<file path="config.mk">
export PLATFORM = asap7
export DESIGN_NAME = uart_tx_hamming
export DESIGN_NICKNAME = d
export VERILOG_FILES = /design/src/rtl/uart_tx_hamming_pkg.sv /design/src/rtl/uart_tx_hamming_baud_gen.sv /design/src/rtl/uart_tx_hamming.sv
export SDC_FILE = /design/constraint.sdc
export NUM_CORES = 1
export LEC_CHECK = 0
export ABC_AREA = 1
export BUFFER_PORTS_ARGS = -buffer_cell BUFx2_ASAP7_75t_R
export CORE_MARGIN = 2.5
export CORE_UTILIZATION = 45
export CORNER = TC
export DETAILED_ROUTE_END_ITERATION = 10
export PLACE_DENSITY = 0.61
export SLEW_MARGIN = 20
export SYNTH_ARGS = -nofsm -noshare
export SYNTH_HDL_FRONTEND = slang
export SYNTH_HIERARCHICAL = 1
export SYNTH_MINIMUM_KEEP_SIZE = 0
export SYNTH_SLANG_ARGS = --single-unit
</file>
<file path="constraint.sdc">
# times in ps, capacitances in fF
create_clock -name clk -period 360 [get_ports clk]
set_input_delay 72 -clock clk [delete_from_list [all_inputs] [get_ports clk]]
set_output_delay 72 -clock clk [all_outputs]
set_load 5 [all_outputs]
</file>
<file path="src/rtl/uart_tx_hamming_pkg.sv">
// Shared definitions for the Hamming(7,4) UART transmitter and its matching receiver.
//   - tx_state_e : frame FSM states (idle, start bit, data bits, stop bits)
//   - CODE_BITS  : codeword width carried by one frame
//   - START_LEVEL / STOP_LEVEL / IDLE_LEVEL : line levels
package uart_tx_hamming_pkg;

    localparam int unsigned CODE_BITS = 7;

    localparam logic START_LEVEL = 1'b0;
    localparam logic STOP_LEVEL  = 1'b1;
    localparam logic IDLE_LEVEL  = 1'b1;

    typedef logic [CODE_BITS-1:0] code_t;

    typedef enum logic [1:0] {
        StIdle  = 2'd0,
        StStart = 2'd1,
        StData  = 2'd2,
        StStop  = 2'd3
    } tx_state_e;

endpackage

</file>
<file path="src/rtl/uart_tx_hamming_baud_gen.sv">
// Bit-period timer for the UART transmitter.
//   clk      : system clock
//   rst      : asynchronous, active-high reset
//   clr      : synchronous clear, holds the counter at 0
//   bit_tick : high during the last clock of each bit period
// The counter runs 0..CLKS_PER_BIT-1 and wraps to 0 on bit_tick.
module uart_tx_hamming_baud_gen #(
    parameter int unsigned CLKS_PER_BIT = 16
) (
    input  logic clk,
    input  logic rst,
    input  logic clr,
    output logic bit_tick
);

    localparam int unsigned CntW = (CLKS_PER_BIT > 1) ? $clog2(CLKS_PER_BIT) : 1;
    localparam logic [CntW-1:0] CntLast = CntW'(CLKS_PER_BIT - 1);

    logic [CntW-1:0] cnt_q;
    logic [CntW-1:0] cnt_d;

    assign bit_tick = (cnt_q == CntLast);

    always_comb begin
        cnt_d = cnt_q + 1'b1;
        if (clr || bit_tick) begin
            cnt_d = '0;
        end
    end

    always_ff @(posedge clk or posedge rst) begin
        if (rst) begin
            cnt_q <= '0;
        end else begin
            cnt_q <= cnt_d;
        end
    end

endmodule

</file>
<file path="src/rtl/uart_tx_hamming.sv">
// UART serialiser for 7-bit Hamming(7,4) codewords.
// Frame: one start bit (0), 7 data bits LSB first, STOP_BITS stop bits (1).
// A one-entry holding register absorbs single-cycle valid pulses from the encoder
// while a frame is shifting; a word offered while it is full is dropped and flagged.
//   clk        : system clock
//   rst        : asynchronous, active-high reset
//   ena        : accept enable; code_valid is ignored while low
//   code_in    : codeword, captured when accepted
//   code_valid : codeword present this cycle
//   code_ready : holding register empty
//   tx         : serial line (registered, idles high)
//   busy       : a frame is on the line
//   overrun    : one-cycle pulse after a word was dropped
module uart_tx_hamming
    import uart_tx_hamming_pkg::*;
#(
    parameter int unsigned CLKS_PER_BIT = 16,
    parameter int unsigned STOP_BITS    = 1
) (
    input  logic                 clk,
    input  logic                 rst,
    input  logic                 ena,
    input  logic [CODE_BITS-1:0] code_in,
    input  logic                 code_valid,
    output logic                 code_ready,
    output logic                 tx,
    output logic                 busy,
    output logic                 overrun
);

    localparam logic [2:0] LastDataIdx = 3'(CODE_BITS - 1);
    localparam logic [2:0] LastStopIdx = 3'(STOP_BITS - 1);

    tx_state_e  state_q, state_d;
    code_t      hold_q, hold_d;
    logic       hold_full_q, hold_full_d;
    code_t      shift_q, shift_d;
    // Indexes data bits in StData and stop bits in StStop.
    logic [2:0] bit_idx_q, bit_idx_d;
    logic       tx_q, tx_d;
    logic       overrun_q, overrun_d;

    logic       bit_tick;
    logic       load;
    logic       offer;
    logic       accept;

    assign offer  = code_valid & ena;
    assign accept = offer & ~hold_full_q;

    // Counter held at 0 while idle and restarted on every load so the start bit is full length.
    uart_tx_hamming_baud_gen #(
        .CLKS_PER_BIT(CLKS_PER_BIT)
    ) u_baud_gen (
        .clk     (clk),
        .rst     (rst),
        .clr     (load || (state_q == StIdle)),
        .bit_tick(bit_tick)
    );

    // State register
    always_ff @(posedge clk or posedge rst) begin
        if (rst) begin
            state_q <= StIdle;
        end else begin
            state_q <= state_d;
        end
    end

    // Next-state logic; load marks an edge that moves the held word into the shifter.
    always_comb begin
        state_d = state_q;
        load    = 1'b0;
        unique case (state_q)
            StIdle: begin
                if (hold_full_q) begin
                    state_d = StStart;
                    load    = 1'b1;
                end
            end
            StStart: begin
                if (bit_tick) begin
                    state_d = StData;
                end
            end
            StData: begin
                if (bit_tick && (bit_idx_q == LastDataIdx)) begin
                    state_d = StStop;
                end
            end
            StStop: begin
                if (bit_tick && (bit_idx_q == LastStopIdx)) begin
                    // Back-to-back frames: no idle gap when a word is waiting.
                    if (hold_full_q) begin
                        state_d = StStart;
                        load    = 1'b1;
                    end else begin
                        state_d = StIdle;
                    end
                end
            end
            default: state_d = StIdle;
        endcase
    end

    // Datapath / output next-state logic
    always_comb begin
        tx_d      = tx_q;
        shift_d   = shift_q;
        bit_idx_d = bit_idx_q;
        if (load) begin
            shift_d   = hold_q;
            tx_d      = START_LEVEL;
            bit_idx_d = '0;
        end else begin
            unique case (state_q)
                StIdle: begin
                    tx_d = IDLE_LEVEL;
                end
                StStart: begin
                    if (bit_tick) begin
                        tx_d      = shift_q[0];
                        bit_idx_d = '0;
                    end
                end
                StData: begin
                    if (bit_tick) begin
                        if (bit_idx_q == LastDataIdx) begin
                            tx_d      = STOP_LEVEL;
                            bit_idx_d = '0;
                        end else begin
                            shift_d   = shift_q >> 1;
                            tx_d      = shift_q[1];
                            bit_idx_d = bit_idx_q + 3'd1;
                        end
                    end
                end
                StStop: begin
                    if (bit_tick) begin
                        bit_idx_d = (bit_idx_q == LastStopIdx) ? 3'd0 : bit_idx_q + 3'd1;
                    end
                end
                default: tx_d = IDLE_LEVEL;
            endcase
        end
    end

    // Holding register: load and accept are exclusive (load needs full, accept needs empty),
    // so a drained register refills no earlier than the following edge.
    always_comb begin
        hold_d      = hold_q;
        hold_full_d = hold_full_q;
        if (load) begin
            hold_full_d = 1'b0;
        end
        if (accept) begin
            hold_d      = code_in;
            hold_full_d = 1'b1;
        end
        // Uses the registered full flag: a word offered on the draining edge is still dropped.
        overrun_d = offer & hold_full_q;
    end

    always_ff @(posedge clk or posedge rst) begin
        if (rst) begin
            hold_q      <= '0;
            hold_full_q <= 1'b0;
            shift_q     <= '0;
            bit_idx_q   <= '0;
            tx_q        <= IDLE_LEVEL;
            overrun_q   <= 1'b0;
        end else begin
            hold_q      <= hold_d;
            hold_full_q <= hold_full_d;
            shift_q     <= shift_d;
            bit_idx_q   <= bit_idx_d;
            tx_q        <= tx_d;
            overrun_q   <= overrun_d;
        end
    end

    assign code_ready = ~hold_full_q;
    assign tx         = tx_q;
    assign busy       = (state_q != StIdle);
    assign overrun    = overrun_q;

endmodule
</file>
Yosys cells after proc, flatten, opt, wreduce, memory -nomap -nowiden

Cells that the tools add are included.
W data, S select, Z words.

Register bits: 26
Input bits: 11
Output and inout bits: 4
Logic and storage cells: 71

Add/subtract/negate cells: 2
Equal/unequal tests: 13
Mux-type cells: 28
Bitwise logic cells: 4
Reductions and logical operators: 16

Operators by type and width:

| cell                  | number |
|---|---|
| $mux W7               | 4 |
| $mux W3               | 6 |
| $ne A2 B2 Y1 const B  | 5 |
| $mux W1               | 9 |
| $ne A3 B3 Y1 const B  | 3 |
| $pmux W3 S3           | 1 |
| $mux W2               | 4 |
| $pmux W2 S4           | 1 |
| $reduce_and A4 Y1     | 2 |
| $reduce_bool A2 Y1    | 4 |
| $reduce_bool A4 Y1    | 2 |
| $reduce_and A3 Y1     | 2 |
| $add A4 B1 Y4 const B | 1 |
| $eq A2 B2 Y1 const B  | 2 |
| $eq A4 B4 Y1 const B  | 1 |
| $mux W4               | 1 |
| $add A3 B1 Y3 const B | 1 |
| $and A1 B1 Y1         | 3 |
| $eq A3 B3 Y1 const B  | 1 |
| $logic_not A3 Y1      | 1 |
| $pmux W1 S3           | 1 |
| $eq A2 B1 Y1 const B  | 1 |
| $logic_and A1 B1 Y1   | 2 |
| $logic_not A2 Y1      | 1 |
| 3 further kinds       | 4 |

Logic depth before layout (Yosys ltp)

Depth after elaboration: 7
Mapped depth: 10
Depth with buffers taken out: 10

Modules after synthesis

Netlist, hierarchy kept.

By module, submodules not included:

| module                   | instances | cells an instance | area each (um^2) | seq. area each (um^2) |
|---|---|---|---|---|
| uart_tx_hamming          | 1         | 148               | 20.776           | 8.340 |
| uart_tx_hamming_baud_gen | 1         | 23                | 3.208            | 1.516 |

Worst setup path after synthesis

No wires, ideal clock.

Path kind: register to register
From: reg u_baud_gen.cnt_q[0]
To: reg u_baud_gen.cnt_q[1]
Library setup time: 19.8 ps
Arrival time: 272.1 ps
Data required time: 340.2 ps
Setup slack: 68.1 ps
Stages on the path, launching flop included: 10
Buffers on the path: 0
Period minus slack after synthesis: 291.9 ps
Path through: DFFASRHQNx1 INVx2 NAND2x2 NOR2x1 INVx1 NOR3x1 NAND2x1 NAND2x1 INVx1 AND3x2

Cells in the longest elaborated chain, start to end: 7
Elaborated cells on any way between the ends: 8
Those cells by class: add/sub: 1; eq/ne: 1; mux: 3; reduce/logical: 3

Ends and longest elaborated chain:

| what                    | RTL line                       | source |
|---|---|---|
| start, declared         | uart_tx_hamming_baud_gen.sv:19 | `logic [CntW-1:0] cnt_q;` |
| start signal, assigned  | uart_tx_hamming_baud_gen.sv:35 | `cnt_q <= cnt_d;` |
| $eq A4 B4 Y1 (*)        | uart_tx_hamming_baud_gen.sv:22 | `assign bit_tick = (cnt_q == CntLast);` |
| net bit_tick            | uart_tx_hamming.sv:43          | `logic bit_tick;` |
| $logic_and A1 B1 Y1     | uart_tx_hamming.sv:92          | `if (bit_tick && (bit_idx_q == LastStopIdx)) begin` |
| $mux W1                 | uart_tx_hamming.sv:92          |  |
| $pmux W1 S2             | uart_tx_hamming.sv:74          | `unique case (state_q)` |
| $logic_or A1 B1 Y1      | uart_tx_hamming.sv:57          | `.clr (load \|\| (state_q == StIdle)),` |
| $logic_or A1 B1 Y1 (*)  | uart_tx_hamming_baud_gen.sv:26 | `if (clr \|\| bit_tick) begin` |
| $mux W4 (*)             | uart_tx_hamming_baud_gen.sv:26 |  |
| net u_baud_gen.cnt_d[1] | uart_tx_hamming_baud_gen.sv:20 | `logic [CntW-1:0] cnt_d;` |

Mark *: on every way through the listed nets, which the timed path passes. The rest lies on a longest branch.
A chain may end at the register's enable or synchronous reset.

Final worst setup path

From: reg u_baud_gen.cnt_q[0]
To: reg tx_q, in the netlist tx

Cells in the longest elaborated chain, start to end: 6
Elaborated cells on any way between the ends: 9
Those cells by class: eq/ne: 3; mux: 3; reduce/logical: 3

Ends and longest elaborated chain:

| what                                                         | RTL line                       | source |
|---|---|---|
| $eq A4 B4 Y1 (*)                                             | uart_tx_hamming_baud_gen.sv:22 |  |
| net bit_tick                                                 | uart_tx_hamming.sv:43          |  |
| $logic_and A1 B1 Y1                                          | uart_tx_hamming.sv:92          |  |
| $mux W1                                                      | uart_tx_hamming.sv:92          |  |
| $pmux W1 S2                                                  | uart_tx_hamming.sv:74          |  |
| $ne A3 B3 Y1 (no line) or $reduce_bool A4 Y1 (tied branches) | -                              |  |
| $reduce_and A3 Y1 (no line)                                  | -                              |  |
| end signal, assigned                                         | uart_tx_hamming.sv:177         | `tx_q <= tx_d;` |
| end, declared                                                | uart_tx_hamming.sv:40          | `logic tx_q, tx_d;` |

Marks and branches as above.

==> flow_summary.ini <==
[run_status]
status = completed

[global_routing]
grt_pass1_vias = 1420
grt_max_degree = 23
overflow = 0
grt_pass1_wl_um = 645
grt.total_usage_pct = 3.209

[yosys]
synth.distinct_cells = 26
synth_ff_type = DFFASRHQNx1
async_reset_ff_share_pct = 100.0
synth_top_area_cell = DFFASRHQNx1
syn_area_um2 = 23.98
synth_area_per_cell_um2 = 0.1403
synth_top_area_share_pct = 41.09
synth.top_cells.by_count = DFFASRHQNx1 (26), INVx1 (21), NOR2x1 (19), NAND2x1 (16), AOI21x1 (15)
synthTopCellsByArea = DFFASRHQNx1 (41%), AOI21x1 (7.3%), NOR2x1 (6.9%)
ys_seq_elements = 26
syn_inst = 171
synth.most_common_cell = DFFASRHQNx1
ys_warn_count = 33
ys_seq_area_share_pct = 41.09

[sta]
finalHoldViolations = 0
max-slew-margin-rel_pct = 38.30
setup_violations = 0
hold_ws_ps = 14.50
tightest_slew_ps = 197.5
fin_skew_ps = 5.246
period_share_pct = 90.45
final_max_slew_viol_count = 0
min_period_ps = 325.6
rsz0062_at_grt = false
fmax_ghz = 3.071
finalSetupTns_ps = 0

[placement]
finalWeightedCongestion = 0.5286
io_buffers = 14
place_area_um2 = 27.05
hpwl_um = 301.6

[final_layout]
antennaDiodeCount = 0
final_core_utilization_pct = 53.82
fin_nets = 220
fillers = 299
drive_above_1_share_pct = 22.12
area_delta_synth_final_pct = 13.98
fin_area_um2 = 27.34

[route]
vias_per_cell = 5.554
remaining_drc_errors = 0
firstDrtPassIters = 4
routedWlPerCell_um = 1.454
initialDrtViolationCount = 19
routed_wl_um = 378
ant_nets = 0
vias = 1444

[critical_path]
crit_path_top_delay_cell = DFFASRHQNx1
required_ps = 395
crit_path_max_fanout = 10
timing.critical_path.cells = INVx2, NAND2x2, NOR2x1, INVx1, NOR3x1, AOI21x1, NAND3x1, OAI21x1
worstRegToRegCells = 8
crit_path_end_kind = flip-flop
r2r-start = u_baud_gen/cnt_q[0]
crit_type = reg2reg
reg2reg_setup_slack_ps = 34
max_stage_delay_ps = 84
startpoint_type = flip-flop
arrival_ps = 360
rr_endpoint = tx

[power_and_ir_drop]
cellPowerDensity_nw_per_um2 = 18570
vdd_ir_drop_max_mv = 3.610
leakagePower_nw = 16.58

[die]
core_um2 = 50.80
ios = 15
num_rows = 26
initial_core_util_pct = 47.22
die_x_um = 12.30
dieArea_um2 = 151.3
die_y_um = 12.30

[clocking]
clk_latency_ps = 53
clkTransAtPathRegs_ps = 47
cts_resized = 0
ctsHoldBuffers = 0
cts_tree = done
root_buffer = BUFx2
cts_buffers = 3
cts_buffer_depth = 2
clock-sinks = 26
htreeDepth = 1
post-cts-setup-buffer-count = 0

[hold_path]
hold_class = in2async

[run]
maxCapViolCount = 0
[power by group]
part            total, W  internal (W)  switching (W)
Clock          0.0000375    0.00000992      0.0000276
Sequential      0.000185      0.000146      0.0000397
Combinational   0.000285      0.000111       0.000174
[cells by family after synthesis]
kind of cell,Yosys count,synth area share [%]
other,2,0.3647
AND/OR/NAND/NOR,66,30.09
AO/OA/AOI/OAI,40,18.12
XOR/XNOR,3,2.006
buffers and inverters,34,8.328
flip-flops,26,41.09
[layout make-up]
| cell class | instances | area [um2] | area share, % |
|---|---|---|---|
| tie | 26 | 1.137 | 4.160 |
| sequential | 26 | 9.856 | 36.05 |
| tap | 52 | 1.516 | 5.547 |
| inverter | 28 | 1.385 | 5.067 |
| timing repair buffer | 15 | 1.108 | 4.053 |
| clock inverter | 1 | 0.07290 | 0.2667 |
| multi-input combinational | 109 | 12.04 | 44.05 |
| clock buffer | 3 | 0.2187 | 0.8000 |
[metal layers]
metal | wire, um | share of wire [%] | track usage [%]
M6 | 0 | 0 | 0
M4 | 31 | 8.2 | 1.641
M7 | 0 | 0 | 0
M5 | 7 | 1.9 | 0.7838
M3 | 180 | 48 | 6.225
M2 | 159 | 42 | 6.934
[through the flow]
step,power [W],setup WS (ps),instances
floorplan,0.0004510,68.13,195
global placement,0.0004726,43.24,256
detailed placement,0.0004757,38.44,256
CTS,0.0005115,33.01,260
global route,0.0005299,21.50,260
finish,0.0005078,34.38,260
[state kept, by name (all words and copies together), names as in the netlist]
| signal | cells |
|---|---|
| u_baud_gen/cnt_q | 4 |
| overrun | 1 |
| tx | 1 |
| hold_full_q | 1 |
| hold_q | 7 |
| state_q | 2 |
| shift_q | 7 |
| bit_idx_q | 3 |
[cells in the final DEF, fill, tap and decap left out]
master,Yosys,layout
NAND3x1,7,7
OAI21x1,12,12
DFFASRHQNx1,26,26
NAND2x2,4,4
BUFx2,2,17
OAI22x1,1,1
INVx2,5,5
XOR2x2,3,3
AND3x2,1,1
AND3x1,3,3
INVx1,21,21
NOR3x1,3,3
NAND2x1,16,16
AO21x1,12,12
AOI21x1,15,15
INVx5,1,1
NOR2x2,4,4
AND2x2,3,3
OR2x2,1,1
BUFx3,2,1
TIEHIx1,2,26
AND2x4,4,4
OR3x1,1,1
NOR2x1,19,19
INVx3,1,2
[how the worst max path moves through the flow]
stage                     endpoint                start  slack, ps
3_5_place_dp            shift_q[2]  u_baud_gen/cnt_q[0]         38
2_1_floorplan  u_baud_gen/cnt_q[1]  u_baud_gen/cnt_q[0]         68
5_1_grt                         tx  u_baud_gen/cnt_q[0]         22
4_1_cts                         tx  u_baud_gen/cnt_q[0]         33
3_3_place_gp                    tx  u_baud_gen/cnt_q[0]         43
6_report                        tx  u_baud_gen/cnt_q[0]         34
[critical path: cells and delay by family, from the launching register on]
kind / cells / cell delay, ps
buffers and inverters: 2 / 40
and+or+nand+nor: 4 / 98
DFF: 1 / 84
AOI/OAI and AO/OA: 2 / 83
Power figures use the tool's default switching activity.
